--- src/rtl/rk_core_seq.sv ---
// rk_core_seq -- instruction sequencer for the RK16 multicycle core.
//
// Owns the program counter and the one-hot stage ring of a single-clock
// multicycle core. Each instruction walks NSTAGE stages. The stage at
// MEM_STAGE can be held on a data-memory handshake. The last stage commits
// the next PC, which is one of: sequential, jump, interrupt entry, or
// return-from-interrupt.
//
// Optional feature macro: RK_SEQ_NESTED_INTR_EN
//   undefined (default) : interrupts are masked while servicing one, until
//                         an iret commits.
//   defined             : no mask; every commit with intr high enters the
//                         handler and overwrites epc.
//
// Ports
//   clk         in   1       core clock, all state on rising edge
//   rst_n       in   1       synchronous reset, active-low
//   mem_req     in   1       current instruction accesses data mem in MEM_STAGE
//   mem_ack     in   1       data mem access completes this cycle
//   jmp_take    in   1       take jmp_target at commit
//   jmp_target  in   XLEN    branch/jump destination
//   intr        in   1       level interrupt request, sampled at commit only
//   iret        in   1       current instruction is return-from-interrupt
//   stage       out  NSTAGE  one-hot current stage
//   stage_en    out  NSTAGE  one-hot execute enable, zero while waiting/in reset
//   pc          out  XLEN    address of current instruction
//   stall       out  1       high while the memory stage is waiting
//   intr_ack    out  1       pulse on the commit cycle that takes the interrupt
//   epc         out  XLEN    saved return PC
module rk_core_seq #(
  parameter int XLEN      = 16,
  parameter int NSTAGE    = 4,
  parameter int MEM_STAGE = 2,
  parameter int RESET_PC  = 0,
  parameter int INTR_VEC  = 1
) (
  input  logic              clk,
  input  logic              rst_n,
  input  logic              mem_req,
  input  logic              mem_ack,
  input  logic              jmp_take,
  input  logic [XLEN-1:0]   jmp_target,
  input  logic              intr,
  input  logic              iret,
  output logic [NSTAGE-1:0] stage,
  output logic [NSTAGE-1:0] stage_en,
  output logic [XLEN-1:0]   pc,
  output logic              stall,
  output logic              intr_ack,
  output logic [XLEN-1:0]   epc
);

  typedef enum logic {S_RUN, S_WAIT} state_t;

  state_t            state;
  state_t            state_nxt;
  logic              in_isr;
  logic              in_isr_nxt;
  logic              blocked;
  logic              exec;
  logic              commit;
  logic              intr_take;
  logic [XLEN-1:0]   pc_seq;
  logic [XLEN-1:0]   pc_nxt;
  logic [XLEN-1:0]   epc_nxt;

  // PC increment; the carry out of the top bit is dropped so the PC wraps.
  function automatic logic [XLEN-1:0] pc_inc(input logic [XLEN-1:0] a);
    return a + {{(XLEN-1){1'b0}}, 1'b1};
  endfunction

  always_comb begin
    state_nxt  = state;
    stage_en   = '0;
    stall      = 1'b0;
    intr_ack   = 1'b0;
    blocked    = 1'b0;
    exec       = 1'b0;
    commit     = 1'b0;
    intr_take  = 1'b0;
    pc_nxt     = pc;
    epc_nxt    = epc;
    in_isr_nxt = in_isr;
    pc_seq     = jmp_take ? jmp_target : pc_inc(pc);

    // The memory stage does not execute until the ack arrives. This also
    // covers the first cycle of the wait, so a memory stage that is also the
    // commit stage can never commit early.
    case (state)
      S_RUN:   blocked = stage[MEM_STAGE] && mem_req && !mem_ack;
      S_WAIT:  blocked = !mem_ack;
      default: blocked = 1'b0;
    endcase

    exec      = rst_n && !blocked;
    stall     = rst_n && blocked;
    state_nxt = blocked ? S_WAIT : S_RUN;
    if (exec) stage_en = stage;
    commit = exec && stage[NSTAGE-1];

`ifdef RK_SEQ_NESTED_INTR_EN
    intr_take = commit && !iret && intr;
`else
    intr_take = commit && !iret && intr && !in_isr;
`endif
    intr_ack = intr_take;

    if (commit) begin
      if (iret) begin
        pc_nxt     = epc;
        in_isr_nxt = 1'b0;
      end else if (intr_take) begin
        // The return address is the PC this instruction would have
        // committed, so a jump that coincides with an interrupt is not lost.
        epc_nxt    = pc_seq;
        pc_nxt     = XLEN'(INTR_VEC);
        in_isr_nxt = 1'b1;
      end else begin
        pc_nxt = pc_seq;
      end
    end
  end

  always_ff @(posedge clk) begin
    if (!rst_n) state <= S_RUN;
    else        state <= state_nxt;
  end

  // Stage ring and architectural PC state. A reset abandons any
  // in-flight instruction or wait without committing it.
  always_ff @(posedge clk) begin
    if (!rst_n) begin
      stage  <= {{(NSTAGE-1){1'b0}}, 1'b1};
      pc     <= XLEN'(RESET_PC);
      epc    <= '0;
      in_isr <= 1'b0;
    end else begin
      if (exec) stage <= {stage[NSTAGE-2:0], stage[NSTAGE-1]};
      pc     <= pc_nxt;
      epc    <= epc_nxt;
      in_isr <= in_isr_nxt;
    end
  end

endmodule

--- config.mk ---
export PLATFORM = ihp-sg13g2
export DESIGN_NAME = rk_core_seq
export DESIGN_NICKNAME = d
export VERILOG_FILES = /design/src/rtl/rk_core_seq.sv
export SDC_FILE = /design/constraint.sdc
export NUM_CORES = 1
export LEC_CHECK = 0
export ABC_AREA = 1
export BUFFER_PORTS_ARGS = -buffer_cell sg13g2_buf_2
export CORE_ASPECT_RATIO = 0.75
export CORE_MARGIN = 20
export CORE_UTILIZATION = 39
export DETAILED_ROUTE_END_ITERATION = 10
export PLACE_DENSITY = 0.72
export SYNTH_ARGS = -nofsm -noshare
export SYNTH_HDL_FRONTEND = slang
export SYNTH_SLANG_ARGS = --single-unit
--- constraint.sdc ---
create_clock -name clk -period 1.99 [get_ports clk]
set_input_delay 0.2985 -clock clk [delete_from_list [all_inputs] [get_ports clk]]
set_output_delay 0.2985 -clock clk [all_outputs]
set_load 0.02 [all_outputs]
# [Word-level counts from Yosys, hierarchy flattened]
# Cells that the tools add are included.
[word_totals] word_cells=31 inputBits=23 ff_bits=38 output_inout_bits=42
[op_classes] n_mux=8 n_reduce_logical=15 bitwise=2 add_sub_neg=1
[ops] op="$mux W16" count=3
[ops] op="$add A16 B1 Y16 const B" count=1
[ops] op="$logic_and A1 B1 Y1" count=8
[ops] op="$logic_not A1 Y1" count=4
[ops] op="$mux W4" count=1
[ops] op="$mux W1" count=3
[ops] op="$reduce_and A3 Y1" count=1
[ops] op="$not A1 Y1" count=2
[ops] op="$pmux W1 S2" count=1
[ops] op="$reduce_and A2 Y1" count=1
[ops] op="$reduce_bool A2 Y1" count=1

# [Longest topological paths before layout]
# Gate-level depths: netlist of run 1.
[logic_depth] ltp_word=11 ltp_mapped=12 mapped_depth_nobuf=12

# [Worst setup path after synthesis of run 1]
# Ideal clock, no wire load.
[synth_timing] kind="register to register" from="register pc[0]" to="register pc[14]" arrival_ns=1.364 path_buffers=0 period_less_slack_ns=1.487 stages_incl_launch_ff=13 slack_ns=0.503 setup_ns=0.123 required_ns=1.867 cell_sequence="dfrbpq_1 > nand2_2 > nor3_2 > nand4_1 > nor3_2 > nand3_1 > nor2b_2 > nand3_1 > nand2_1 > nand3_1 > o21ai_1 > nand2_2 > a21oi_2"
[synth_via] elab_chain_cells=4
[synth_rtl] item="start, declared" line="47" source="output logic [XLEN-1:0] pc,"
[synth_rtl] item="start signal, assigned" line="134" source="pc <= XLEN'(RESET_PC);"
[synth_rtl] item="start signal, assigned" line="139" source="pc <= pc_nxt;"
[synth_rtl] item="$add A16 B1 Y16" line="69" source="return a + {{(XLEN-1){1'b0}}, 1'b1};"
[synth_rtl] item="$mux W16" line="84" source="pc_seq = jmp_take ? jmp_target : pc_inc(pc);"
[synth_rtl] item="$mux W16" line="112" source="end else if (intr_take) begin"
[synth_rtl] item="$mux W16" line="109" source="if (iret) begin"
# No other way between the ends.
# A chain may end at the register's enable or synchronous reset.

# [Final worst setup path of run 1]
[layout_timing] from="register pc[0]" to="register pc[13]"
# Same word-level chain as after synthesis.

==> results of run 1 <==
-- area by class of cell --
cell class,instances,share of cell area (%)
clock buffers,9,2.723
inverters,30,3.404
flip-flops and latches,38,38.80
repair buffers,86,15.47
tie cells,38,5.749
clock inverters,2,0.2269
multi-input cells,175,33.62
-- power groups by stage --
stage               Clock (W)  Sequential (W)  Combinational, W
global route         0.000384         0.00107          0.000141
floorplan                   0         0.00109         0.0000681
detailed placement          0         0.00108          0.000126
global placement            0         0.00108          0.000125
CTS                  0.000354         0.00107          0.000127
finish               0.000341         0.00107          0.000128
-- worst max-delay path, cell delays in order (launching register included) --
cell and delay (ns):
dfrbpq_1 0.24, nand2_2 0.09, nor3_2 0.13, nand4_1 0.23
nor3_2 0.20, nand3_1 0.16, nor2b_2 0.10, nand2_1 0.08
nand2_1 0.04, nand3_1 0.07, o21ai_1 0.08, nand2_1 0.07
a22oi_1 0.09
-- layer usage --
layer	part of all wire (%)	wire length [um]	vias to the layer above	GRT usage (%)
Metal5	0	0	-	0
Metal4	1.6	142	0	0
Metal3	48	4111	39	10.88
Metal2	51	4364	916	14.49
Metal1	-	-	1111	-
-- worst min-delay path by stage --
stage	cells after the start	slack, ns	endpoint
2_1_floorplan	2	0.28	in_isr$_SDFFE_PN0P_
5_1_grt	3	0.27	state$_SDFF_PN0_
3_5_place_dp	2	0.30	in_isr$_SDFFE_PN0P_
3_3_place_gp	2	0.30	in_isr$_SDFFE_PN0P_
4_1_cts	3	0.27	state$_SDFF_PN0_
6_report	3	0.28	state$_SDFF_PN0_
-- flip-flops by register name, indices dropped and copies added (netlist names) --
name and count:
pc 16, stage 4, state 1, epc 16, in_isr 1
-- per-stage QoR --
step / total power [W] / hold WS (ns) / instances
floorplan: 0.001153 / 0.2812 / 297
global placement: 0.001203 / 0.2952 / 367
detailed placement: 0.001205 / 0.2951 / 367
CTS: 0.001546 / 0.2738 / 378
global route: 0.001592 / 0.2733 / 378
finish: 0.001534 / 0.2825 / 378
-- cell families after synthesis --
logic type      Yosys count  synth area share (%)
compound gates           88                 22.75
buf+inv                  46                 7.874
flops                    38                 49.26
other cells               1                0.1920
simple gates             87                 19.92
-- placed cells by master, fill, tap and decap left out --
master / instances
and2_1: 1
buf_4: 9
nor3_1: 13
buf_1: 21
a21oi_1: 45
nand2_2: 3
tiehi: 38
or2_1: 1
buf_2: 65
nor2b_2: 1
a22oi_1: 9
a21oi_2: 1
nor2_2: 1
inv_1: 32
nand4_1: 2
nor3_2: 3
nand3_1: 9
a221oi_1: 4
nor2b_1: 3
o21ai_1: 24
nand2b_1: 10
dfrbpq_1: 38
a21o_1: 5
nand2_1: 17
nor2_1: 23
==> results.yml, run 1 <==
synth:
  synth_top_area_cell: "dfrbpq_1"
  synthCells: 260
  netlist_top_cells_area: "dfrbpq_1 49%, a21oi_1 11%, o21ai_1 5.8%"
  postSynthAreaPerCell_um2: 14.54
  post-synth-top-count-cell: "a21oi_1"
  synth_top_area_share_pct: 49.26
  ys_types: 25
  netlist_area_um2: 3779
  synth_ff_type: "dfrbpq_1"
  yosys_warnings: 1
  ys_top_cells_by_count: "45 x a21oi_1, 38 x dfrbpq_1, 30 x inv_1"
  synth-seq-area-share_pct: 49.26
  ys_ff_latch: 38
timing:
  fin_ws_ns: 0.2632
  fmax_ghz: 0.5791
  final.period_utilization_pct: 86.77
  fin_crit_ns: 1.727
  drv_fanout: 0
  hold_viol: 0
  setup_violations: 0
  maxSlewViolCount: 0
  finClkSkew_ns: 0.002921
  worstMarginPinSlew_ns: 0.3303
  relSlewSlack_pct: 86.83
  rsz0062_at_grt: "no"
  setup-tns-final_ns: 0
clock_network:
  cts_htree_levels: 3
  clockBufferDepth: 2
  cts_tree: "built"
  cts_sinks: 38
  clk_transition_reported_paths_ns: 0.04
  clock_latency_ns: 0.22
  cts_setup_buffers: 0
  clock-root-buffer: "buf_4"
  cts_buffers: 9
  cts_hold_buffers: 0
  post_cts_resized: 0
worst_setup_path:
  crit_arrival_ns: 1.81
  timing.critical_path.from: "pc[0]$_SDFFE_PN0P_"
  start_kind: "register"
  reg2reg_from: "pc[0]$_SDFFE_PN0P_"
  endpoint_kind: "register"
  endpoint: "pc[13]$_SDFFE_PN0P_"
  crit_fanout: 5
  r2r_end: "pc[13]$_SDFFE_PN0P_"
  reg2reg_slack_ns: 0.26
  critical_path_class: "reg -> reg"
  worst_r2r_path_depth: 12
  crit_required_ns: 2.08
final_layout:
  seq_area_um2: 1862
  final_layout_size_suffix_gt1_share_pct: 21.96
  fin_nets: 401
  fillCellCount: 548
  diodes: 0
  multi_input_area_um2: 1613
  area_delta_synth_final_pct: 26.93
  final_cell_area_um2: 4797
  final_util_pct: 53.35
floorplan:
  ios: 65
  start_util_pct: 42.03
  core_area_um2: 8992
  tapCellCount: 0
  die_w_um: 153.7
  dieArea_um2: 19250
  die_h_um: 125.3
  row_count: 21
power_and_ir_drop:
  switching_share_pct: 17.10
  clkPwrFrac_pct: 22.2
  p_per_area_nw_per_um2: 319.8
  peakVddDrop_uv: 2265
  p_int_w: 0.001272
  pwr-share-seq_pct: 69.4
  pwr-share-comb_pct: 8.3
  power.leakage_nw: 276.3
  power_switching_w: 0.0002625
placement:
  dpl-instance-area_um2: 4656
  place_ws_ns: 0.2622
  gp_congestion: 0.5229
  portBuffers: 64
  dpl.hpwl_um: 7006
run:
  maxCapViolations: 0
worst_hold_path:
  hp-class: "in -> reg"
  hp-start: "mem_ack"
global_route:
  grt_usage_pct: 6.241
  grt_start_max_net_pins: 9
  grt_pass1_wl_um: 13460
  grt.overflow.total: 0
  grt_antenna_before_repair: 0
  grt_pass1_vias: 2140
drt:
  drt-initial-drc-count: 78
  drt-vias-per-instance: 5.466
  ant_nets: 0
  wire_per_inst_um: 22.80
  vias: 2066
  wl_um: 8619
  drc: 0
  first_pass_iters: 4
outcome:
  status: "finished, final reports clean"
No activity file was read; power rests on OpenSTA's default activity.
==> inputs of run 2 (changes only) <==
--- a/config.mk
+++ b/config.mk
@@ -7,11 +7,11 @@
 export LEC_CHECK = 0
 export ABC_AREA = 1
 export BUFFER_PORTS_ARGS = -buffer_cell sg13g2_buf_2
-export CORE_ASPECT_RATIO = 0.75
+export CORE_ASPECT_RATIO = 0.8
 export CORE_MARGIN = 20
-export CORE_UTILIZATION = 39
+export CORE_UTILIZATION = 53
 export DETAILED_ROUTE_END_ITERATION = 10
-export PLACE_DENSITY = 0.72
+export PLACE_DENSITY = 0.91
 export SYNTH_ARGS = -nofsm -noshare
 export SYNTH_HDL_FRONTEND = slang
 export SYNTH_SLANG_ARGS = --single-unit
==> run 2 against run 1 <==
Register-to-register slack got worse by 0.03 ns. Critical path depth fell by 4. Cell count shrank 0.53%. Critical endpoint is now intr_ack. Combinational power hardly changed. Setup slack worse by 0.044 ns. Non-clock buffer count decreased by 2. Hold slack better by 0.0077 ns. Core utilization up 17 points.
==> results.yml, run 2 (synthesis results as in run 1) <==
run:
  maxCapViolations: 0
drt:
  first_pass_iters: 4
  drt-vias-per-instance: 5.489
  ant_nets: 0
  wire_per_inst_um: 22.61
  drc: 0
  wl_um: 8502
  vias: 2064
  drt-initial-drc-count: 111
clock_network:
  cts_htree_levels: 3
  cts_buffers: 9
  cts_tree: "built"
  post_cts_resized: 0
  clockBufferDepth: 2
  cts_sinks: 38
  clk_transition_reported_paths_ns: 0.04
  cts_setup_buffers: 0
  clock_latency_ns: 0.22
  cts_hold_buffers: 0
  clock-root-buffer: "buf_4"
global_route:
  grt.overflow.total: 0
  grt_start_max_net_pins: 9
  grt_usage_pct: 7.674
  grt_antenna_before_repair: 0
  grt_pass1_vias: 2074
  grt_pass1_wl_um: 13230
timing:
  setup-tns-final_ns: 0
  drv_fanout: 0
  whs_ns: 0.2902
  fmax_ghz: 0.5649
  hold_viol: 0
  setup_violations: 0
  maxSlewViolCount: 0
  fin_ws_ns: 0.2196
  worstMarginPinSlew_ns: 0.3656
  final.period_utilization_pct: 88.96
  fin_crit_ns: 1.770
  rsz0062_at_grt: "no"
  relSlewSlack_pct: 85.42
  finClkSkew_ns: 0.003355
final_layout:
  final_layout_size_suffix_gt1_share_pct: 21.81
  mostFrequentLayoutCells: "64 x buf_2, 45 x a21oi_1, 38 x dfrbpq_1, 38 x tiehi, 32 x inv_1"
  layout_commonest_cell: "buf_2"
  final_cell_area_um2: 4781
  area_delta_synth_final_pct: 26.50
  diodes: 0
  fin_nets: 399
  reg_top3: "epc x16, pc x16, stage x4"
worst_setup_path:
  slowest_delay_ns: 0.21
  crit_fanout: 7
  endpoint_kind: "output port"
  crit_required_ns: 1.69
  start_kind: "register"
  crit_slowest_cell: "buf_1"
  crit_arrival_ns: 1.47
  critical_path_class: "reg -> out"
  cp_cell_sequence: "a21oi_1 > or2_1 > nand2_1 > nor2_2 > inv_1 > nor2b_1 > buf_1 > buf_2"
power_and_ir_drop:
  peakVddDrop_uv: 2749
  power.leakage_nw: 146.6
  p_per_area_nw_per_um2: 320.1
floorplan:
  ios: 65
  tapCellCount: 0
  die_h_um: 115.5
  start_util_pct: 55.93
  core_area_um2: 6757
  row_count: 19
  die_w_um: 134.4
  dieArea_um2: 15530
placement:
  gp_congestion: 0.5350
  place_ws_ns: 0.1921
  dpl.hpwl_um: 6965
  dpl-instance-area_um2: 4639
  portBuffers: 64
outcome:
  status: "finished, final reports clean"
worst_hold_path:
  hp-class: "in -> reg"
run 2: critical path: cells and delay by family (launching register included):
kind            cells  cell delay, ns
flops               1            0.20
simple gates        4            0.51
compound gates      1            0.08
buf+inv             3            0.46
run 2: area by class of cell:
cell class / count / area [um^2]
inverters: 30 / 163.3
clock buffers: 9 / 130.6
tie cells: 38 / 275.8
fillers: 333 / 1976
multi-input cells: 175 / 1613
flip-flops and latches: 38 / 1862
clock inverters: 2 / 10.89
repair buffers: 84 / 725.8
run 2: metal layers:
layer | part of all wire (%) | wire length, um | vias up | track usage (%)
Metal5 | 0 | 0 | - | 0
Metal4 | 3.0 | 259 | 0 | 0
Metal3 | 44 | 3746 | 48 | 11.86
Metal2 | 53 | 4496 | 907 | 19.67
Metal1 | - | - | 1109 | -
run 2: final timing paths:
kind | endpoint | slack (ns) | from | depth (start not counted)
max | intr_ack | 0.22 | stage[2]$_SDFFE_PN0P_ | 8
max reg2reg | pc[15]$_SDFFE_PN0P_ | 0.23 | pc[1]$_SDFFE_PN0P_ | 12
min reg2reg | epc[2]$_SDFFE_PN0P_ | 0.31 | epc[2]$_SDFFE_PN0P_ | 2
min | pc[1]$_SDFFE_PN0P_ | 0.29 | rst_n | 3
run 2: stage by stage:
stage,cells,utilization (%),total power (W)
floorplan,297,-,0.001153
global placement,365,68.66,0.001200
detailed placement,365,68.66,0.001204
CTS,376,70.76,0.001537
global route,376,70.76,0.001589
finish,376,70.76,0.001530
run 2: where the power goes:
group | switching [W] | internal (W)
clock network | 0.000168 | 0.000168
registers | 0.0000112 | 0.00105
logic | 0.0000798 | 0.0000485
==> inputs of run 3 (changes only) <==
--- a/config.mk
+++ b/config.mk
@@ -5,13 +5,14 @@
 export SDC_FILE = /design/constraint.sdc
 export NUM_CORES = 1
 export LEC_CHECK = 0
-export ABC_AREA = 1
 export BUFFER_PORTS_ARGS = -buffer_cell sg13g2_buf_2
 export CORE_ASPECT_RATIO = 0.8
 export CORE_MARGIN = 20
-export CORE_UTILIZATION = 53
+export CORE_UTILIZATION = 54
 export DETAILED_ROUTE_END_ITERATION = 10
+export MAX_ROUTING_LAYER = Metal4
 export PLACE_DENSITY = 0.91
+export RECOVER_POWER = 25
 export SYNTH_ARGS = -nofsm -noshare
 export SYNTH_HDL_FRONTEND = slang
 export SYNTH_SLANG_ARGS = --single-unit
==> run 3 against run 2 <==
Clock skew is 0.0020 ns higher. Maximum frequency rose by 15%. Cell count increased by 2.9%. Power down 1.5%. Core utilization rose by 1.2 points. Die area increased by 4.0%. Highest routed layer unchanged. Synthesized cell count grew 4.2%. Sequential share of layout area decreased by 1.8 points. Sequential power is essentially flat. Clock-buffer cell count did not move. Synthesized area rose by 7.9%.
==> results.yml, run 3 <==
outcome:
  status: "finished, final reports clean"
drt:
  first_pass_iters: 4
  drt-initial-drc-count: 148
  drt-vias-per-instance: 5.744
  wl_um: 9520
  ant_nets: 0
  wl_metal4_um: 309
  wl_metal3_um: 4387
  vias: 2223
  wire_per_inst_um: 24.60
  drc: 0
  wl_metal2_um: 4823
final_layout:
  final_layout_size_suffix_gt1_share_pct: 16.54
  reg_top3: "epc x16, pc x16, stage x4"
  diodes: 0
  layoutNonFillerInstCount: 387
  area_delta_synth_final_pct: 22.78
  final_util_pct: 71.91
  fin_nets: 410
  fillCellCount: 367
  layout_commonest_cell: "nand2_1"
  mostFrequentLayoutCells: "48 x nand2_1, 45 x buf_2, 39 x o21ai_1, 39 x buf_1"
synth:
  synth_top_area_cell: "dfrbpq_1"
  ys_top_cells_by_count: "48 x nand2_1, 39 x o21ai_1, 38 x dfrbpq_1"
  ys_ff_latch: 38
  netlist_area_um2: 4079
  netlist_top_cells_area: "dfrbpq_1 46%, o21ai_1 8.7%, nand2_1 8.5%"
  yosys_warnings: 1
  synth_ff_type: "dfrbpq_1"
  postSynthAreaPerCell_um2: 15.05
  ys_types: 35
  synthCells: 271
  post-synth-top-count-cell: "nand2_1"
  synth_top_area_share_pct: 45.65
  synth-seq-area-share_pct: 45.65
floorplan:
  start_util_pct: 58.57
  tapCellCount: 0
  die_w_um: 137.2
  ios: 65
  dieArea_um2: 16150
  row_count: 19
  core_area_um2: 6964
  die_h_um: 117.7
worst_setup_path:
  r2r_end: "epc[12]$_SDFFE_PN0P_"
  start_kind: "register"
  crit_family: "simple AND/OR/NAND/NOR gates"
  crit_slowest_cell: "nand4_1"
  crit_arrival_ns: 1.66
  reg2reg_slack_ns: 0.45
  critPathBufInv: 0
  reg2reg_from: "pc[1]$_SDFFE_PN0P_"
  endpoint_kind: "register"
  crit_required_ns: 2.10
  cp_cell_sequence: "nand4_1 > nor4_1 > xnor2_1 > o21ai_1 > mux2_1"
  slowest_delay_ns: 0.44
  worst_r2r_path_depth: 5
  crit_fanout: 7
  critical_path_class: "reg -> reg"
timing:
  setup_violations: 0
  finClkSkew_ns: 0.005341
  fin_crit_ns: 1.544
  final.period_utilization_pct: 77.60
  drv_fanout: 0
  rsz0062_at_grt: "no"
  maxSlewViolCount: 0
  setup-tns-final_ns: 0
  hold_viol: 0
  worstMarginPinSlew_ns: 0.5118
  relSlewSlack_pct: 79.59
  fin_ws_ns: 0.4458
  fmax_ghz: 0.6476
clock_network:
  clk_transition_reported_paths_ns: 0.04
  post_cts_resized: 0
  cts_htree_levels: 3
  cts_buffers: 9
  clock-root-buffer: "buf_4"
  cts_sinks: 38
  cts_tree: "built"
  clockBufferDepth: 2
  clock_latency_ns: 0.23
  cts_setup_buffers: 0
  cts_hold_buffers: 0
global_route:
  grt.overflow.total: 0
  grt_start_max_net_pins: 9
  grt_usage_pct: 11.75
  grt_pass1_vias: 2299
  grt_antenna_before_repair: 0
  grt_pass1_wl_um: 15050
placement:
  gp_congestion: 0.6628
  portBuffers: 64
  dpl.hpwl_um: 7547
  place_ws_ns: 0.4934
  dp.cells: 376
power_and_ir_drop:
  p_per_area_nw_per_um2: 301.1
  peakVddDrop_uv: 3863
  power.leakage_nw: 141.0
  totalPowerFinal_w: 0.001508
worst_hold_path:
  hold_path_end: "epc[3]$_SDFFE_PN0P_"
  min_path_cells: 2
  hp-start: "epc[3]$_SDFFE_PN0P_"
  hp-class: "reg -> reg"
run:
  maxCapViolations: 0
-- run 3: changes by cell type in the layout (fill, tap and decap cells not counted), moves of 5 or more --
cell / delta
xor2_1: +5
inv_1: -22
buf_2: -19
o21ai_1: +15
a21oi_1: -27
nor3_1: -9
buf_1: +19
nand3_1: +15
nand2_1: +31
a22oi_1: +5
nor2_1: -17
-- run 3: worst min-delay path: stages (launching register included) --
cell      delay, ns
dfrbpq_1       0.19
nand3_1        0.04
nand2_1        0.04
-- run 3: how the worst max path moves through the flow --
stage	start	end	cells past startpoint
after floorplan	pc[0]$_SDFFE_PN0P_	pc[13]$_SDFFE_PN0P_	6
after global placement	pc[0]$_SDFFE_PN0P_	pc[10]$_SDFFE_PN0P_	6
after CTS	stage[2]$_SDFFE_PN0P_	stage_en[3]	5
final	pc[1]$_SDFFE_PN0P_	epc[12]$_SDFFE_PN0P_	5
after global routing	stage[2]$_SDFFE_PN0P_	pc[15]$_SDFFE_PN0P_	5
after detailed placement	pc[1]$_SDFFE_PN0P_	epc[12]$_SDFFE_PN0P_	5
-- run 3: power by group --
part | total, W | internal, W | switching [W]
Combinational | 0.000114 | 0.0000403 | 0.0000741
Clock | 0.000339 | 0.000168 | 0.000171
Sequential | 0.00105 | 0.00104 | 0.00000907
-- run 3: cells by family (layout without fill, tap and decap cells) --
kind of cell	Yosys count	count (layout)	share of synthesized area, %
and+or+nand+nor	118	118	25.67
AOI/OAI and AO/OA	76	76	18.18
DFF	38	38	45.65
buffers and inverters	25	104	5.339
xor gates and xnor gates	9	9	3.203
muxes	4	4	1.780
other	1	38	0.1780
-- run 3: cell type report --
| class | instances | area [um^2] | area share (%) |
|---|---|---|---|
| Multi-Input combinational cell | 207 | 1987 | 39.67 |
| Clock inverter | 2 | 10.89 | 0.2174 |
| Inverter | 9 | 50.80 | 1.014 |
| Sequential cell | 38 | 1862 | 37.17 |
| Clock buffer | 9 | 130.6 | 2.609 |
| Tie cell | 38 | 275.8 | 5.507 |
| Timing Repair Buffer | 84 | 691.3 | 13.80 |
-- run 3: metal layers --
metal	global-route usage, %	share of wire, %	vias to the layer above
Metal2	20.73	51	978
Metal1	-	-	1176
Metal4	0.2041	3.2	0
Metal3	13.64	46	69
Metal5	-	0	-
-- run 3: metrics by stage --
step | instance area (um^2) | hold WS [ns]
floorplan | 4347 | 0.2855
global placement | 4906 | 0.2917
detailed placement | 4906 | 0.3007
CTS | 5048 | 0.3010
global route | 5008 | 0.3244
finish | 5008 | 0.3109
